**src/rtl/pipelined_cla_adder.sv**
```systemverilog
// Pipelined carry-lookahead adder/subtractor: one BLOCK-wide lookahead slice per stage,
// carries rippling stage to stage, unconsumed operand bits skewed forward, sum bits de-skewed.
module cla_block #(
  parameter int BLOCK = 16
) (
  input  logic [BLOCK-1:0] a,
  input  logic [BLOCK-1:0] b,
  input  logic             cin,
  output logic [BLOCK-1:0] s,
  output logic             cout
);
  localparam int NG = BLOCK / 4;

  logic [BLOCK-1:0] p, g;
  logic [BLOCK:0]   c;
  logic [NG:0]      cg;
  logic [NG-1:0]    gg, gp;

  assign p = a ^ b;
  assign g = a & b;

  // Group generate/propagate first, then group carries, then bit carries inside each group.
  always_comb begin
    gg = '0;
    gp = '0;
    cg = '0;
    c  = '0;
    for (int j = 0; j < NG; j++) begin
      gg[j] = g[4*j+3] | (p[4*j+3] & g[4*j+2]) | (p[4*j+3] & p[4*j+2] & g[4*j+1])
            | (p[4*j+3] & p[4*j+2] & p[4*j+1] & g[4*j]);
      gp[j] = &p[4*j +: 4];
    end
    cg[0] = cin;
    for (int j = 0; j < NG; j++) cg[j+1] = gg[j] | (gp[j] & cg[j]);
    for (int j = 0; j < NG; j++) begin
      c[4*j] = cg[j];
      for (int i = 0; i < 3; i++) c[4*j+i+1] = g[4*j+i] | (p[4*j+i] & c[4*j+i]);
    end
    c[BLOCK] = cg[NG];
  end

  assign s    = p ^ c[BLOCK-1:0];
  assign cout = c[BLOCK];
endmodule

module pipelined_cla_adder #(
  parameter int WIDTH = 64,
  parameter int BLOCK = 16
) (
  input  logic             clk,
  input  logic             rst,
  input  logic             in_valid,
  output logic             in_ready,
  input  logic [WIDTH-1:0] a,
  input  logic [WIDTH-1:0] b,
  input  logic             cin,
  input  logic             sub,
  output logic             out_valid,
  input  logic             out_ready,
  output logic [WIDTH-1:0] sum,
  output logic             cout,
  output logic             ovf,
  output logic             zero
);
  localparam int N = WIDTH / BLOCK;

  logic [WIDTH-1:0] b_eff;
  logic             c0;
  logic [N-1:0]     vld_pipe;
  logic [N-1:0]     adv;

  assign b_eff = b ^ {WIDTH{sub}};
  assign c0    = cin ^ sub;

  // A stage moves when it is empty or its successor moves; the chain starts at out_ready.
  always_comb begin
    logic go;
    adv = '0;
    go  = out_ready;
    for (int k = N-1; k >= 0; k--) begin
      go     = ~vld_pipe[k] | go;
      adv[k] = go;
    end
  end

  assign in_ready = adv[0];

  for (genvar k = 0; k < N; k++) begin : stg
    localparam int SW = WIDTH - k*BLOCK;
    localparam int LW = (k+1)*BLOCK;

    logic [SW-1:0]    src_a, src_b;
    logic             src_c, v_in, vld, blk_co, c_r;
    logic [BLOCK-1:0] blk_s;
    logic [LW-1:0]    s_nxt, s_r;

    if (k == 0) begin : src
      assign src_a = a;
      assign src_b = b_eff;
      assign src_c = c0;
      assign v_in  = in_valid;
      assign s_nxt = blk_s;
    end else begin : src
      assign src_a = stg[k-1].upr.a_r;
      assign src_b = stg[k-1].upr.b_r;
      assign src_c = stg[k-1].c_r;
      assign v_in  = stg[k-1].vld;
      assign s_nxt = {blk_s, stg[k-1].s_r};
    end

    cla_block #(.BLOCK(BLOCK)) u_blk (
      .a    (src_a[BLOCK-1:0]),
      .b    (src_b[BLOCK-1:0]),
      .cin  (src_c),
      .s    (blk_s),
      .cout (blk_co)
    );

    assign vld_pipe[k] = vld;

    if (k < N-1) begin : upr
      logic [SW-BLOCK-1:0] a_r, b_r;

      always_ff @(posedge clk) begin
        if (rst)         vld <= 1'b0;
        else if (adv[k]) vld <= v_in;
      end

      always_ff @(posedge clk) begin
        if (adv[k]) begin
          a_r <= src_a[SW-1:BLOCK];
          b_r <= src_b[SW-1:BLOCK];
          s_r <= s_nxt;
          c_r <= blk_co;
        end
      end
    end else begin : fin
      logic ovf_r, zero_r;

      // Carry into the MSB recovered as s ^ a ^ b at that bit.
      always_ff @(posedge clk) begin
        if (rst) begin
          vld    <= 1'b0;
          s_r    <= '0;
          c_r    <= 1'b0;
          ovf_r  <= 1'b0;
          zero_r <= 1'b0;
        end else if (adv[k]) begin
          vld    <= v_in;
          s_r    <= s_nxt;
          c_r    <= blk_co;
          ovf_r  <= blk_co ^ blk_s[BLOCK-1] ^ src_a[BLOCK-1] ^ src_b[BLOCK-1];
          zero_r <= ~|s_nxt;
        end
      end

      assign out_valid = vld;
      assign sum       = s_r;
      assign cout      = c_r;
      assign ovf       = ovf_r;
      assign zero      = zero_r;
    end
  end
endmodule

```
**config.mk**
```make
export PLATFORM = ihp-sg13g2
export DESIGN_NAME = pipelined_cla_adder
export DESIGN_NICKNAME = d
export VERILOG_FILES = /design/src/rtl/pipelined_cla_adder.sv
export SDC_FILE = /design/constraint.sdc
export NUM_CORES = 1
export LEC_CHECK = 0
export BUFFER_PORTS_ARGS = -buffer_cell sg13g2_buf_2
export CAP_MARGIN = 20
export CORE_UTILIZATION = 40
export DETAILED_ROUTE_END_ITERATION = 16
export SYNTH_ARGS = -nofsm -noshare
export SYNTH_HDL_FRONTEND = slang
export SYNTH_SLANG_ARGS = --single-unit
```
**constraint.sdc**
```tcl
create_clock -name clk -period 2.63 [get_ports clk]
set_clock_uncertainty 0.15 [all_clocks]
set_input_delay 0.526 -clock clk [delete_from_list [all_inputs] [get_ports clk]]
set_output_delay 0.526 -clock clk [all_outputs]
set_load 0.01 [all_outputs]
```
**ihp-sg13g2_excerpts/config.mk**
```make
# Some lines of ihp-sg13g2/config.mk
# The design's config.mk overrides what is set with ?=.
export DONT_USE_CELLS += \
sg13g2_lgcp_1 \
sg13g2_sighold \
sg13g2_slgcp_1 \
sg13g2_dfrbp_2
export MIN_ROUTING_LAYER    ?= Metal2
export MAX_ROUTING_LAYER    ?= Metal5
```
**ihp-sg13g2_excerpts/tech.lef**
```lef
# Some lines of ihp-sg13g2/lef/sg13g2_tech.lef
LAYER Metal1
  TYPE ROUTING ;
  DIRECTION HORIZONTAL ;
  PITCH 0.42 ;
  WIDTH 0.16 ;
END Metal1
LAYER Metal2
  TYPE ROUTING ;
  DIRECTION VERTICAL ;
  PITCH 0.48 ;
  WIDTH 0.20 ;
END Metal2
LAYER Metal3
  TYPE ROUTING ;
  DIRECTION HORIZONTAL ;
  PITCH 0.42 ;
  WIDTH 0.20 ;
END Metal3
LAYER Metal4
  TYPE ROUTING ;
  DIRECTION VERTICAL ;
  PITCH 0.48 ;
  WIDTH 0.20 ;
END Metal4
LAYER Metal5
  TYPE ROUTING ;
  DIRECTION HORIZONTAL ;
  PITCH 0.42 ;
  WIDTH 0.20 ;
END Metal5
# Some lines of ihp-sg13g2/lef/sg13g2_stdcell.lef
SITE CoreSite
  CLASS CORE ;
  SIZE 0.48 BY 3.78 ;
END CoreSite
```
**ihp-sg13g2_excerpts/setRC.tcl**
```tcl
# Some lines of ihp-sg13g2/setRC.tcl
# Resistance in kohm and capacitance in pF, per um of wire. Final timing uses extracted values instead.
set_layer_rc -layer Metal2 -resistance 2.53519E-03 -capacitance 1.69121E-04
set_layer_rc -layer Metal3 -resistance 1.54329E-03 -capacitance 1.82832E-04
set_layer_rc -layer Metal4 -resistance 6.31424E-04 -capacitance 1.66454E-04
set_layer_rc -layer Metal5 -resistance 6.84051E-04 -capacitance 8.57431E-05
set_wire_rc -signal -resistance 2.07259E-03 -capacitance 1.73072E-04
set_wire_rc -clock -resistance 2.48603E-03 -capacitance 1.44812E-04
```
**ihp-sg13g2_excerpts/cells.lib**
```liberty
/* Parts of the Liberty data used for synthesis and timing (excerpt, values as in the source).
   Cells: for some kinds of gate, the type with the most instances after synthesis of run 1. It also
   covers part of the worst setup path after synthesis of run 1. Some of that path's arcs have their
   delay table, with only the index points near the path's slews and loads. Where several tables fit
   an arc's edges, the slowest sets its delay; tables that set no delay on this path are left out.
   Further tables are examples, with their first few index points only. Other cells, attributes and
   tables are omitted. */
/* ihp-sg13g2/lib/sg13g2_stdcell_typ_1p20V_25C.lib */
library (sg13g2_stdcell_typ_1p20V_25C) {
  delay_model : table_lookup;
  capacitive_load_unit (1,pf);
  leakage_power_unit : "1pW";
  time_unit : "1ns";
  voltage_unit : "1V";
  input_threshold_pct_fall : 50;
  input_threshold_pct_rise : 50;
  nom_temperature : 25;
  nom_voltage : 1.2;
  output_threshold_pct_fall : 50;
  output_threshold_pct_rise : 50;
  slew_lower_threshold_pct_fall : 20;
  slew_lower_threshold_pct_rise : 20;
  slew_upper_threshold_pct_fall : 80;
  slew_upper_threshold_pct_rise : 80;
  operating_conditions (sg13g2_stdcell_typ_1p20V_25C) {
    process : 1;
    temperature : 25;
    voltage : 1.2;
  }
  power_lut_template (POWER_7x7ds1) {
    variable_1 : input_transition_time;
    variable_2 : total_output_net_capacitance;
  }
  lu_table_template (TIMING_DELAY_7x7ds1) {
    variable_1 : input_net_transition;
    variable_2 : total_output_net_capacitance;
  }
  power_lut_template (passive_POWER_7x1ds1) {
    variable_1 : input_transition_time;
  }
  cell (sg13g2_a221oi_1) {
    area : 14.5152;
    pin (Y) {
      direction : "output";
      function : "!((A1*A2)+(B1*B2)+C1)";
      timing () {
        related_pin : "B2";
        timing_sense : negative_unate;
        timing_type : combinational;
        when : "(A1 * !A2 * B1 * !C1)";
        cell_rise (TIMING_DELAY_7x7ds1) {
          index_1 ("0.0186, 0.0966");
          index_2 ("0.001, 0.0234");
          values ( \
            "0.107336, 0.3069", \
            "0.136267, 0.33759" \
          );
        }
      }
    }
    pin (A1) {
      direction : "input";
      capacitance : 0.00296655;
    }
    pin (A2) {
      direction : "input";
      capacitance : 0.00300247;
    }
    pin (B1) {
      direction : "input";
      capacitance : 0.00292453;
    }
    pin (B2) {
      direction : "input";
      capacitance : 0.00302059;
    }
    pin (C1) {
      direction : "input";
      capacitance : 0.0028559;
    }
  }
  cell (sg13g2_and3_1) {
    area : 12.7008;
    pin (X) {
      direction : "output";
      function : "(A*B*C)";
      timing () {
        related_pin : "B";
        timing_sense : positive_unate;
        timing_type : combinational;
        cell_rise (TIMING_DELAY_7x7ds1) {
          index_1 ("0.0186, 0.0966");
          index_2 ("0.001, 0.0234, 0.039");
          values ( \
            "0.0991048, 0.174572, 0.218677", \
            "0.129781, 0.205969, 0.250111" \
          );
        }
      }
    }
    pin (A) {
      direction : "input";
      capacitance : 0.00253572;
    }
    pin (B) {
      direction : "input";
      capacitance : 0.00251441;
    }
    pin (C) {
      direction : "input";
      capacitance : 0.00252248;
    }
  }
  cell (sg13g2_buf_8) {
    area : 23.5872;
    pin (X) {
      direction : "output";
      function : "A";
      timing () {
        related_pin : "A";
        timing_sense : positive_unate;
        timing_type : combinational;
        cell_fall (TIMING_DELAY_7x7ds1) {
          index_1 ("0.0186, 0.0966, 0.174, 0.3294");
          index_2 ("0.001, 0.1872");
          values ( \
            "0.0630408, 0.128584", \
            "0.100198, 0.166951", \
            "0.124937, 0.193854", \
            "0.160674, 0.234479" \
          );
        }
      }
    }
    pin (A) {
      direction : "input";
      capacitance : 0.00856578;
    }
  }
  cell (sg13g2_dfrbpq_1) {
    area : 48.9888;
    cell_leakage_power : 510.516;
    pin (Q) {
      direction : "output";
      function : "IQ";
    }
    pin (CLK) {
      direction : "input";
      capacitance : 0.00276968;
      internal_power () {
        rise_power (passive_POWER_7x1ds1) {
          index_1 ("0.0186, 0.0966, 0.174");
          values ( \
            "0.0110468, 0.0106605, 0.0106869" \
          );
        }
      }
    }
    pin (D) {
      direction : "input";
      capacitance : 0.00141962;
    }
    pin (RESET_B) {
      direction : "input";
      capacitance : 0.00508666;
    }
    ff (IQ,IQN) {
      clear : "RESET_B'";
      clocked_on : "CLK";
      next_state : "D";
    }
  }
  cell (sg13g2_mux2_1) {
    area : 18.144;
    cell_leakage_power : 246.339;
    pin (X) {
      direction : "output";
      function : "(!S*A0)+(S*A1)";
      internal_power () {
        related_pin : "S";
        rise_power (POWER_7x7ds1) {
          index_1 ("0.0186, 0.0966");
          index_2 ("0.001, 0.0234");
          values ( \
            "0.00907677, 0.00945737", \
            "0.00898543, 0.00934673" \
          );
        }
      }
    }
    pin (A0) {
      direction : "input";
      capacitance : 0.00278055;
    }
    pin (A1) {
      direction : "input";
      capacitance : 0.00288461;
    }
    pin (S) {
      direction : "input";
      capacitance : 0.00505031;
    }
  }
  cell (sg13g2_nand2_1) {
    area : 7.2576;
    cell_leakage_power : 81.2456;
    pin (Y) {
      direction : "output";
      function : "!(A*B)";
    }
    pin (A) {
      direction : "input";
      capacitance : 0.00288593;
    }
    pin (B) {
      direction : "input";
      capacitance : 0.00297812;
    }
  }
  cell (sg13g2_nand2b_1) {
    area : 9.072;
    pin (Y) {
      direction : "output";
      function : "!(!A_N*B)";
      timing () {
        related_pin : "A_N";
        timing_sense : positive_unate;
        timing_type : combinational;
        cell_fall (TIMING_DELAY_7x7ds1) {
          index_1 ("0.0186, 0.0966");
          index_2 ("0.001, 0.0234");
          values ( \
            "0.0626503, 0.158686", \
            "0.0948581, 0.191487" \
          );
        }
      }
    }
    pin (A_N) {
      direction : "input";
      capacitance : 0.00224218;
    }
    pin (B) {
      direction : "input";
      capacitance : 0.00302537;
    }
  }
  cell (sg13g2_or3_2) {
    area : 14.5152;
    pin (X) {
      direction : "output";
      function : "(A+B+C)";
      timing () {
        related_pin : "C";
        timing_sense : positive_unate;
        timing_type : combinational;
        cell_rise (TIMING_DELAY_7x7ds1) {
          index_1 ("0.0966, 0.174");
          index_2 ("0.001, 0.0468");
          values ( \
            "0.106952, 0.180156", \
            "0.134279, 0.210015" \
          );
        }
      }
    }
    pin (A) {
      direction : "input";
      capacitance : 0.00258569;
    }
    pin (B) {
      direction : "input";
      capacitance : 0.00252154;
    }
    pin (C) {
      direction : "input";
      capacitance : 0.00239671;
    }
  }
}
```
## Use of the excerpt's cells after synthesis of run 1

Instances and area:

| cell | number | total area (µm²) |
|---|---|---|
| dfrbpq_1 | 362 | 17733.9 |
| nand2_1 | 247 | 1792.6 |
| mux2_1 | 191 | 3465.5 |
| nand2b_1 | 18 | 163.3 |
| buf_8 | 16 | 377.4 |
| a221oi_1 | 12 | 174.2 |
| and3_1 | 5 | 63.5 |
| or3_2 | 1 | 14.5 |
| types not in the excerpt (30) | 998 | 9884.1 |
| total | 1850 | 33669.1 |

## Slew, load and delay along the worst setup path after synthesis of run 1

Ideal clock, no wire load.

- Path type: input to register
- Arrival at the input port: 0.5260 ns

Arcs:

| cell | arc | transitions | slew at the input (ns) | fanout | load (pF) | arc delay (ns) |
|---|---|---|---|---|---|---|
| buf_8 | A -> X | fall -> fall | 0.0000 | 6 | 0.0185 | 0.0603 |
| nand2b_1 | A_N -> Y | fall -> fall | 0.0219 | 1 | 0.0030 | 0.0724 |
| a221oi_1 | B2 -> Y | fall -> rise | 0.0332 | 2 | 0.0055 | 0.1526 |
| or3_2 | C -> X | rise -> rise | 0.1379 | 1 | 0.0087 | 0.1341 |
| buf_8 | A -> X | rise -> rise | 0.0366 | 4 | 0.0116 | 0.0688 |
| nand4_1 | D -> Y | rise -> fall | 0.0203 | 2 | 0.0058 | 0.1219 |
| nand4_1 | C -> Y | fall -> rise | 0.1085 | 2 | 0.0062 | 0.0860 |
| nand3_1 | C -> Y | rise -> fall | 0.0631 | 1 | 0.0084 | 0.1177 |
| buf_8 | A -> X | fall -> fall | 0.0987 | 6 | 0.0188 | 0.1073 |
| a22oi_1 | A1 -> Y | fall -> rise | 0.0254 | 1 | 0.0087 | 0.1019 |
| buf_8 | A -> X | rise -> rise | 0.1140 | 7 | 0.0200 | 0.1068 |
| and3_1 | B -> X | rise -> rise | 0.0280 | 2 | 0.0055 | 0.1181 |
| a221oi_1 | B2 -> Y | rise -> fall | 0.0437 | 1 | 0.0036 | 0.0706 |
| buf_4 | A -> X | fall -> fall | 0.0860 | 5 | 0.0174 | 0.1062 |
| a22oi_1 | A2 -> Y | fall -> rise | 0.0304 | 2 | 0.0091 | 0.1136 |
| o21ai_1 | A1 -> Y | rise -> fall | 0.1170 | 3 | 0.0078 | 0.1102 |
| or4_1 | C -> X | fall -> fall | 0.0742 | 1 | 0.0028 | 0.1917 |
| nand3_1 | A -> Y | fall -> rise | 0.0417 | 1 | 0.0014 | 0.0339 |

- Arrival: 2.4000 ns
- Required time: 2.3607 ns
- Path slack: -0.0394 ns

==> metrics.log, run 1 <==
INFO  metric timing.critical_path.to_type = register
INFO  metric vias = 12974
INFO  metric detailedPlacementHpwl = 49340 µm
INFO  metric hold_path_startpoint = stg[0].upr.b_r[20]
INFO  metric cts.reportedPaths.clkPinSlew = 0.02 ns
INFO  metric place.gp.congestion = 0.5030
INFO  metric hold_path_end = stg[0].upr.b_r[20]
INFO  metric standby_leakage_power = ~2900 nW
INFO  metric holdWs = 0.1283 ns
INFO  metric time_the_final_worst_path_needs_with_i_o_delays_and_setup = between 2 and 2.5 ns
INFO  metric routed_wire_length_per_instance = 25.70 µm
INFO  metric worst-path-max-fanout = 7
INFO  metric outcome = complete, no violations
INFO  metric finalSetupTns = 0 ns
INFO  metric yosysSeqAreaShare = 52.67%
INFO  metric numClockSinks = 362
INFO  metric first_global_vias = around 14000
INFO  metric postSynthCellCount = ~1900
INFO  metric fillerInstances = 4787
INFO  metric netlist-cell-type-count = 38
INFO  metric min_delay_path_depth = 2
INFO  metric reg2reg_to = stg[2].s_r[47]
INFO  metric timing.slew.headroom = 84.18%
INFO  metric die-area = 105700 µm²
INFO  metric diodes = 0
INFO  metric p_per_area = 384.4 nW/µm²
INFO  metric post_synth.cell_area_avg = 18.20 µm²
INFO  metric r2r_setup_slack = 0.19 ns
INFO  metric routedLengthmetal2 = 34110 µm
INFO  metric cts_tree = done
INFO  metric number_of_standard_cells_in_the_layout_taps_in_and_fillers_out = 2398
INFO  metric max_cap_violations = 0
INFO  metric areaGrowthSynthToFinish = 18.51%
INFO  metric netlist.top_cell.by_area = sg13g2_dfrbpq_1
INFO  metric grt_start_max_net_pins = 9
INFO  metric top_signal_layer_used = Metal4
INFO  metric cts-resized-gates = 0
INFO  metric slew_viol_final = 0
INFO  metric layout_common_cells = sg13g2_dfrbpq_1, sg13g2_tiehi, sg13g2_nand2_1
INFO  metric fanout_violations = 0
INFO  metric final.period_utilization = around 94%
INFO  metric worst_hold_path_type = reg2reg
INFO  metric cts.root.buffer_cell = sg13g2_buf_16
INFO  metric drive_above_1_share = 11.76%
INFO  metric ios = between 200 and 250
INFO  metric ff_latch_area = 17730 µm²
INFO  metric clock_tree.buffer_depth = 3
INFO  metric critPathKind = in2reg
INFO  metric grt.total_usage = 7.498%
INFO  metric synth_top_area_share = around 53%
INFO  metric drt_first_iter_violations = 537
INFO  metric timing.reg2reg.worst_path_depth = 13
INFO  metric remaining_drc_errors = 0
INFO  metric netlist_area = approximately 34000 µm²
INFO  metric postSynthRegisterBits = 362
INFO  metric cts_htree_levels = 3
INFO  metric antenna_found_initial = 0
INFO  metric drt_pass1_iterations = 4
INFO  metric initial_utilization = approximately two fifths
INFO  metric synth-xor-area-share = a little under 8%
INFO  metric synth_compound_area_share = 8.857%
INFO  metric endpoints_failing_hold = 0
INFO  metric top_area_cells_in_the_synthesized_netlist = sg13g2_dfrbpq_1, sg13g2_mux2_1, sg13g2_xnor2_1, sg13g2_nand2_1, sg13g2_buf_1
INFO  metric tritoncts.num_buffers = 55
INFO  metric metal3WireLength = about 27000 µm
INFO  metric synth_mux_area_share = about a tenth
INFO  metric io_buffers = 202
INFO  metric max_freq = between 0.4 and 0.5 GHz
INFO  metric design_power_total = 15.34 mW
INFO  metric finalSetupViolations = 0
INFO  metric die_outline_width = 325.1 µm
INFO  metric synth_simple_gate_area_share = between 10% and 20%
INFO  metric startpoint_type = input pin
INFO  metric cp.required = 2.64 ns
INFO  metric worst_ir_drop_vdd = 8.549 mV
INFO  metric row_count = 76
INFO  metric dp.cells = 2339
INFO  metric drtAntennaViolNets = 0
INFO  metric grt_setup_unrepaired = false
INFO  metric taps = 0
INFO  metric finalNetCount = 2531
INFO  metric crit-reg2reg-launch = stg[1].upr.b_r[5]
INFO  metric combinational_family_with_the_most_area_after_synthesis = simple AND/OR/NAND/NOR gates
INFO  metric core_region_area = about 83000 µm²
INFO  metric synth_warnings = 1
INFO  metric critical_path_arrival = 2.49 ns
INFO  metric totalWireLength = 61630 µm
INFO  metric die_y = 325.1 µm
INFO  metric insertion_delay = 0.28 ns
INFO  metric grt_overflow_total = 0
INFO  metric worstMarginPinSlew = 0.3966 ns
INFO  metric wl_metal4 = 846 µm
INFO  metric cts-hold-fix-buffers = 0
INFO  metric synth_flop_cell = sg13g2_dfrbpq_1
INFO  metric avgViaCountPerCell = 5.410
INFO  metric multi_input_comb_area = 13900 µm²
INFO  metric grt_pass1_wl = 94380 µm
kinds of logic after synthesis:
group	after synthesis
compound gates	309
xor+xnor	183
buf+inv	234
flops	362
mux	191
other cells	1
simple gates	570
metrics by stage:
step	util (%)	instance area (µm²)	setup slack, ns
floorplan	-	36290	0.004600
CTS	47.98	39890	0.1437
global route	47.99	39900	0.002989
detailed placement	44.81	37260	-0.1099
global placement	44.81	37260	-0.03436
finish	47.99	39900	0.1495
final cells by class:
class,count,share of cell area (%)
clock buffer,58,6.593
inverter,25,0.3547
multi-input combinational,1253,34.84
sequential,362,44.44
tie,362,6.584
timing repair buffer,338,7.184
cell usage after synthesis, drive strengths merged (21+ instances only):
master	n
a21oi	128
and2	24
buf	209
dfrbpq	362
inv	25
mux2	191
nand2	247
nand3	41
nor2	101
nor3	27
nor4	22
o21ai	131
or2	21
xnor2	141
xor2	42
worst max-delay path, cell delays in order:
cell            delay, ns
sg13g2_buf_2         0.09
sg13g2_nor2b_1       0.16
sg13g2_nor4_2        0.08
sg13g2_o21ai_1       0.16
sg13g2_nand4_1       0.15
sg13g2_nand3_1       0.11
sg13g2_nand4_1       0.14
sg13g2_a22oi_1       0.18
sg13g2_buf_1         0.12
sg13g2_nand4_1       0.15
sg13g2_buf_1         0.11
sg13g2_a22oi_1       0.08
sg13g2_or4_1         0.12
sg13g2_o21ai_1       0.08
sg13g2_or4_1         0.20
sg13g2_nand3_1       0.04
sequential cells by signal, summed over array words and instances, names as in the netlist:
register and flops:
out_valid 1, cout 1, stg.upr.b_r 96, stg.s_r 96
stg.vld 3, sum 64, stg.c_r 3, stg.upr.a_r 96
zero 1, ovf 1
routing by layer:
metal   vias up  GRT usage (%)
Metal4        0         0.1082
Metal2     5623          18.77
Metal5        -              0
Metal1     7207              -
Metal3      144          11.79
power breakdown:
part           switching (mW)  internal [mW]  total, mW
logic                   0.798          0.789       1.59
registers               0.437           8.46       8.89
clock network            1.65           3.20       4.86
total                    2.89           12.4       15.3
how the worst max path moves through the flow:
stage	slack (ns)	cells after the start	end	startpoint
after global routing	0.003	15	stg[0].s_r[15]	a[0]
after floorplan	0.005	18	stg[0].s_r[15]	cin
after detailed placement	-0.11	16	stg[0].s_r[15]	a[0]
after global placement	-0.03	15	stg[0].s_r[15]	cin
final	0.15	16	stg[0].s_r[15]	a[0]
after CTS	0.14	12	zero	stg[2].upr.b_r[3]
what timing repair did:
| action | 4_1_cts | 5_1_grt |
|---|---|---|
| endpoints found under the hold margin | 0 | 0 |
| setup endpoints to repair | 0 | 2 |
| setup buffers | 0 | 1 |
(Power assumes the default switching activity.)
==> inputs of run 2 (changes only) <==
==> constraint.sdc (replaced) <==
create_clock -name clk -period 2.63 [get_ports clk]
set_clock_uncertainty 0.15 [all_clocks]
set_input_delay 0.6575 -clock clk [delete_from_list [all_inputs] [get_ports clk]]
set_output_delay 0.6575 -clock clk [all_outputs]
set_load 0.01 [all_outputs]
==> run 2 against run 1 <==
Against the previous run:
- global-route usage rose by 0.094 points
- fmax is 2.6% lower
- cell area up 1.1%
- hold slack better by 0.00077 ns
- clock-buffer cell count is the same
- first-iteration DRC count up 16%
- sequential power about the same
- sequential cell count unchanged
- worst setup slack worse by 0.066 ns
- cell count up 1.7%
- clock power barely moved
==> metrics.log, run 2 (synthesis gave the netlist of run 1 again) <==
INFO  metric final.period_utilization = 96.81% (+2.5 points)
INFO  metric critPathKind = in2reg
INFO  metric crit_buf_inv = 4 (+1)
INFO  metric cts_tree = done
INFO  metric ios = 203 (unchanged)
INFO  metric critical-path-max-stage-delay = 0.21 ns (about the same)
INFO  metric cts_htree_levels = 3 (unchanged)
INFO  metric cp.required = 2.63 ns (about the same)
INFO  metric vias = 13259 (+2.2%)
INFO  metric insertion_delay = 0.28 ns (about the same)
INFO  metric critical_path_arrival = 2.55 ns (+0.06 ns)
INFO  metric dp.cells = 2372 (+1.4%)
INFO  metric finalSetupTns = 0 ns (unchanged)
INFO  metric max_freq = 0.3928 GHz (-2.6%)
INFO  metric fillerInstances = 4730 (-1.2%)
INFO  metric critPathSlowestCell = sg13g2_or4_1
INFO  metric postLayoutCellArea = 40340 µm² (+1.1%)
INFO  metric finalSetupViolations = 0 (unchanged)
INFO  metric diodes = 0 (unchanged)
INFO  metric drive_above_1_share = 12.18% (+0.42 points)
INFO  metric slew_viol_final = 0 (unchanged)
INFO  metric drt_first_iter_violations = 623 (+16%)
INFO  metric time_the_final_worst_path_needs_with_i_o_delays_and_setup = 2.546 ns (+0.06562 ns)
INFO  metric layout_common_cells = sg13g2_dfrbpq_1, sg13g2_tiehi, sg13g2_nand2_1
INFO  metric grt.total_usage = 7.592% (+0.094 points)
INFO  metric io_buffers = 202 (unchanged)
INFO  metric placed_area = 37540 µm² (+0.74%)
INFO  metric tritoncts.num_buffers = 55 (unchanged)
INFO  metric standby_leakage_power = 2924 nW (-0.31%)
INFO  metric timing.critical_path.cells = buf_2, buf_1, nand2b_1, nand2_1, o21ai_1, buf_2, nand4_1, nand3_1, nand4_1, a22oi_1, buf_2, nand4_1, a21o_1, a22oi_1, o21ai_1, or4_1, nand3_1
INFO  metric clock_tree.buffer_depth = 3 (unchanged)
INFO  metric p_per_area = 380.8 nW/µm² (-0.95%)
INFO  metric taps = 0 (unchanged)
INFO  metric detailedPlacementHpwl = 50200 µm (+1.7%)
INFO  metric worstMarginPinSlew = 0.3295 ns (-0.06711 ns)
INFO  metric ff_latch_area = 17730 µm² (unchanged)
INFO  metric routed_wire_length_per_instance = 25.59 µm (-0.46%)
INFO  metric cts.root.buffer_cell = sg13g2_buf_16
INFO  metric grt_pass1_wl = 95560 µm (+1.3%)
INFO  metric remaining_drc_errors = 0 (unchanged)
INFO  metric worst_hold_path_type = reg2reg
INFO  metric grt_start_max_net_pins = 9 (unchanged)
INFO  metric grt_setup_unrepaired = true
INFO  metric reg.largest.list = stg.s_r (96), stg.upr.a_r (96), stg.upr.b_r (96)
INFO  metric timing.slew.headroom = 86.86% (+2.7 points)
INFO  metric grt_overflow_total = 0 (unchanged)
INFO  metric worst_ir_drop_vdd = 8.442 mV (-1.3%)
INFO  metric die-area = 105700 µm² (unchanged)
INFO  metric finalNetCount = 2572 (+1.6%)
INFO  metric fanout_violations = 0 (unchanged)
INFO  metric row_count = 76 (unchanged)
INFO  metric drt_pass1_iterations = 5 (+1)
INFO  metric outcome = complete, no violations
INFO  metric drtAntennaViolNets = 0 (unchanged)
INFO  metric multi_input_comb_area = 13930 µm² (+0.17%)
INFO  metric die_y = 325.1 µm (unchanged)
INFO  metric max_cap_violations = 0 (unchanged)
INFO  metric startpoint_type = input pin
INFO  metric timing.critical_path.to_type = register
INFO  metric antenna_found_initial = 0 (unchanged)
INFO  metric worst-path-max-fanout = 5 (-2)
INFO  metric numClockSinks = 362 (unchanged)
INFO  metric place.gp.congestion = 0.5119 (+1.8%)
INFO  metric avgViaCountPerCell = 5.436 (+0.48%)
INFO  metric initial_utilization = 40.49% (unchanged)
INFO  metric first_global_vias = 13950 (+1.3%)
INFO  metric critical-path-top-delay-family = simple AND/OR/NAND/NOR gates
INFO  metric core_region_area = 83150 µm² (unchanged)
INFO  metric design_power_total = 15.36 mW (+0.14%)
INFO  metric areaGrowthSynthToFinish = 19.82%
INFO  metric endpoints_failing_hold = 0 (unchanged)
INFO  metric cts.reportedPaths.clkPinSlew = 0.02 ns (about the same)
INFO  metric die_outline_width = 325.1 µm (unchanged)
INFO  metric totalWireLength = 62400 µm (+1.2%)
INFO  metric number_of_standard_cells_in_the_layout_taps_in_and_fillers_out = 2439 (+1.7%)
INFO  metric holdWs = 0.1291 ns (+0.0007730 ns)
==> run 2: path summary, 6_finish.rpt <==
kind                      from        endpoint  slack (ns)  cells after the start
min reg2reg      stg[0].s_r[1]   stg[0].s_r[1]        0.13                      2
max                       b[1]  stg[0].s_r[15]        0.08                     17
max reg2reg  stg[2].upr.a_r[2]         sum[63]        0.23                     14
min              stg[0].s_r[1]   stg[0].s_r[1]        0.13                      2
==> run 2: layout make-up <==
type / count / share of cell area, %
tie cells: 362 / 6.512
clock buffers: 58 / 6.521
multi-input cells: 1253 / 34.52
inverters: 25 / 0.3508
repair buffers: 379 / 8.140
flip-flops and latches: 362 / 43.96
==> run 2: power by group <==
group | switching (mW) | total, mW | internal [mW]
clock network | 1.64 | 4.84 | 3.20
logic | 0.805 | 1.62 | 0.813
registers | 0.443 | 8.90 | 8.46
total | 2.88 | 15.4 | 12.5
==> run 2: per-stage QoR <==
step	setup slack, ns	util, %
floorplan	-0.1205	-
global placement	-0.1092	45.15
detailed placement	-0.2012	45.15
CTS	0.1170	48.31
global route	-0.04677	48.52
finish	0.08389	48.52
==> run 2: worst reg2reg max path, stage by stage (launching register included) <==
cell and delay, ns:
sg13g2_dfrbpq_1 0.24, sg13g2_nor3_1 0.13, sg13g2_o21ai_1 0.08, sg13g2_a21o_1 0.16, sg13g2_a22oi_1 0.18, sg13g2_nor3_1 0.10, sg13g2_o21ai_1 0.19, sg13g2_a22oi_1 0.11
sg13g2_or4_1 0.26, sg13g2_nand2_1 0.08, sg13g2_a21oi_1 0.10, sg13g2_o21ai_1 0.15, sg13g2_buf_2 0.14, sg13g2_mux2_1 0.17, sg13g2_o21ai_1 0.04
==> run 2: timing repair <==
item	in CTS	in global routing
gates resized for setup	0	14
setup buffers	0	10
hold buffers	0	0
endpoints found under the setup margin	0	9
==> run 2: metal layers <==
| layer | up-vias | wire, µm | track usage, % |
|---|---|---|---|
| Metal1 | 7295 | - | - |
| Metal2 | 5783 | 34540 | 18.97 |
| Metal3 | 177 | 26950 | 12.01 |
| Metal4 | 4 | 883 | 0.05609 |
| Metal5 | - | 22 | 0 |
==> inputs of run 3 (changes only) <==
==> constraint.sdc (replaced) <==
create_clock -name clk -period 2.63 [get_ports clk]
set_clock_uncertainty 0.15 [all_clocks]
set_input_delay 0 -clock clk [delete_from_list [all_inputs] [get_ports clk]]
set_output_delay 0 -clock clk [all_outputs]
set_load 0.01 [all_outputs]
==> run 3 against run 2 <==
Against the previous run:
- routed wire length is 1.0% higher
- via count is 1.8% higher
- clock-buffer cell count stayed put
- critical path depth is 2 lower
- sequential cell count stayed put
- first-iteration DRC count is 13% lower
- die area stayed put
- highest routed layer is now Metal4
==> metrics.log, run 3 (synthesis gave the netlist of run 1 again) <==
INFO  metric grt_overflow_total = 0 (unchanged)
INFO  metric cts_htree_levels = 3 (unchanged)
INFO  metric timing.reg2reg.worst_path_depth = 14 (unchanged)
INFO  metric routed_wire_length_per_instance = 24.98 µm (-2.4%)
INFO  metric p_switching = 2.898 mW (+0.47%)
INFO  metric reg2reg_to = ovf
INFO  metric critical-path-max-stage-delay = 0.39 ns (+0.18 ns)
INFO  metric cts.root.buffer_cell = sg13g2_buf_16
INFO  metric die_outline_width = 325.1 µm (unchanged)
INFO  metric r2r_setup_slack = 0.22 ns (about the same)
INFO  metric max_freq = 0.4067 GHz (+3.5%)
INFO  metric finalSetupTns = 0 ns (unchanged)
INFO  metric finalSetupViolations = 0 (unchanged)
INFO  metric initial_utilization = 40.49% (unchanged)
INFO  metric cts-resized-gates = 0 (unchanged)
INFO  metric vias = 13502 (+1.8%)
INFO  metric pwr-share-seq = 57.5% (-0.4 points)
INFO  metric drt_first_iter_violations = 542 (-13%)
INFO  metric critPathMostFrequentCell = sg13g2_nand3_1
INFO  metric die-area = 105700 µm² (unchanged)
INFO  metric power.clock.fraction = 31.3% (-0.2 points)
INFO  metric avgViaCountPerCell = 5.352 (-1.6%)
INFO  metric cell_internal_pwr = 12.58 mW (+0.81%)
INFO  metric timing.critical_path.to_type = register
INFO  metric clock_tree.buffer_depth = 3 (unchanged)
INFO  metric critPathKind = in2reg
INFO  metric worst_hold_path_type = in2reg
INFO  metric core_region_area = 83150 µm² (unchanged)
INFO  metric insertion_delay = 0.28 ns (about the same)
INFO  metric multi_input_comb_area = 13900 µm² (-0.17%)
INFO  metric hold_path_startpoint = b[7]
INFO  metric startpoint_type = input pin
INFO  metric time_the_final_worst_path_needs_with_i_o_delays_and_setup = 2.459 ns (-0.08719 ns)
INFO  metric remaining_drc_errors = 0 (unchanged)
INFO  metric outcome = complete, no violations
INFO  metric first_global_vias = 14297 (+2.5%)
INFO  metric standby_leakage_power = 2849 nW (-2.6%)
INFO  metric power.share.combinational = 11.2% (+0.7 points)
INFO  metric crit-reg2reg-launch = stg[2].upr.b_r[4]
INFO  metric critical_path_arrival = 2.47 ns (-0.08 ns)
INFO  metric die_y = 325.1 µm (unchanged)
INFO  metric final.period_utilization = 93.49% (-3.3 points)
INFO  metric cts_tree = done
INFO  metric cts.reportedPaths.clkPinSlew = 0.02 ns (about the same)
INFO  metric final_core_util = 50.45% (+1.9 points)
INFO  metric fillerInstances = 4710 (-0.42%)
INFO  metric io_buffers = 202 (unchanged)
INFO  metric tritoncts.num_buffers = 55 (unchanged)
INFO  metric row_count = 76 (unchanged)
INFO  metric drt_pass1_iterations = 6 (+1)
INFO  metric max_cap_violations = 0 (unchanged)
INFO  metric critPathSlowestCell = sg13g2_dlygate4sd3_1
INFO  metric grt_pass1_wl = 97440 µm (+2.0%)
INFO  metric worst-path-max-fanout = 7 (+2)
INFO  metric p_sw_share = 18.73% (-0.051 points)
INFO  metric finalNetCount = 2656 (+3.3%)
INFO  metric timing.critical_path.cells = dlygate4sd3_1, buf_2, nand2b_1, nand3_1, o21ai_1, nand3_1, nand3_1, a22oi_1, a21o_1, a221oi_1, a22oi_1, o21ai_1, nand2_1, dlygate4sd3_1, nand3_1
INFO  metric min_delay_path_depth = 5 (+3)
INFO  metric reg.largest.list = stg.s_r (96), stg.upr.a_r (96), stg.upr.b_r (96)
INFO  metric timing.critical_path.from = b[4]
INFO  metric cp.required = 2.64 ns (about the same)
INFO  metric numClockSinks = 362 (unchanged)
INFO  metric detailedPlacementHpwl = 49830 µm (-0.74%)
INFO  metric grt.total_usage = 7.680% (+0.088 points)
INFO  metric taps = 0 (unchanged)
INFO  metric diodes = 0 (unchanged)
INFO  metric worst_ir_drop_vdd = 6.697 mV (-21%)
INFO  metric layout_common_cells = sg13g2_dfrbpq_1, sg13g2_tiehi, sg13g2_nand2_1
INFO  metric grt_start_max_net_pins = 9 (unchanged)
INFO  metric ios = 203 (unchanged)
INFO  metric hold_path_end = stg[0].s_r[7]
INFO  metric drive_above_1_share = 10.86% (-1.3 points)
INFO  metric place.gp.congestion = 0.5017 (-2.0%)
INFO  metric drtAntennaViolNets = 0 (unchanged)
INFO  metric worstMarginPinSlew = 0.3588 ns (+0.02928 ns)
INFO  metric areaGrowthSynthToFinish = 24.59%
INFO  metric antenna_found_initial = 0 (unchanged)
INFO  metric fanout_violations = 0 (unchanged)
INFO  metric slew_viol_final = 0 (unchanged)
INFO  metric totalWireLength = 63020 µm (+1.0%)
INFO  metric endpoints_failing_hold = 0 (unchanged)
INFO  metric ff_latch_area = 17730 µm² (unchanged)
INFO  metric p_per_area = 368.9 nW/µm² (-3.1%)
INFO  metric timing.slew.headroom = 85.69% (-1.2 points)
INFO  metric grt_setup_unrepaired = false
-- run 3: layout make-up --
class | instances | share of cell area, %
Sequential cell | 362 | 42.28
Clock buffer | 58 | 6.272
Inverter | 25 | 0.3374
Tie cell | 362 | 6.263
Timing Repair Buffer | 463 | 11.71
Multi-Input combinational cell | 1253 | 33.14
-- run 3: repair_timing --
action                                  in CTS  in global routing
endpoints found under the hold margin      130                  0
setup buffers                                0                  4
endpoints found under the setup margin       0                  5
hold buffers                               130                  0
-- run 3: how the worst max path moves through the flow --
| stage | end | slack [ns] | cells past startpoint |
|---|---|---|---|
| final | stg[0].s_r[15] | 0.17 | 15 |
| after global routing | stg[0].s_r[15] | 0.0005 | 15 |
| after CTS | zero | 0.11 | 13 |
| after detailed placement | zero | 0.12 | 13 |
| after global placement | zero | 0.23 | 12 |
| after floorplan | zero | 0.46 | 17 |
-- run 3: worst max-delay path: cells and delay by family --
family / cells / cell delay (ns)
simple gates: 6 / 0.52
buf+inv: 3 / 0.83
compound gates: 6 / 1.12
-- run 3: power groups by stage --
stage	clock [mW]	combinational [mW]	sequential, mW
2_1_floorplan	0	1.21	8.76
3_3_place_gp	0	1.56	8.93
3_5_place_dp	0	1.60	8.96
4_1_cts	4.90	1.75	8.92
5_1_grt	5.11	1.94	8.99
6_report	4.84	1.74	8.90
-- run 3: metrics by stage --
stage	cell area [µm²]	worst slack [ns]	hold WS, ns	std cells	power, mW
after floorplan	36290	0.4567	-0.04671	2211	9.965
after global placement	37170	0.2348	0.03837	2331	10.49
after detailed placement	37170	0.1229	0.03926	2331	10.56
after CTS	41920	0.1103	0.003098	2519	15.57
after global routing	41950	0.0005211	0.02815	2523	16.04
final	41950	0.1711	0.04272	2523	15.48
-- run 3: layer usage --
layer   GRT usage, %  vias up  share of wire, %  wire (µm)
Metal4       0.04808        0               1.4        868
Metal5             0        -                 0          0
Metal3         11.84      160                42      26600
Metal1             -     7460                 -          -
Metal2         19.59     5882                56      35560
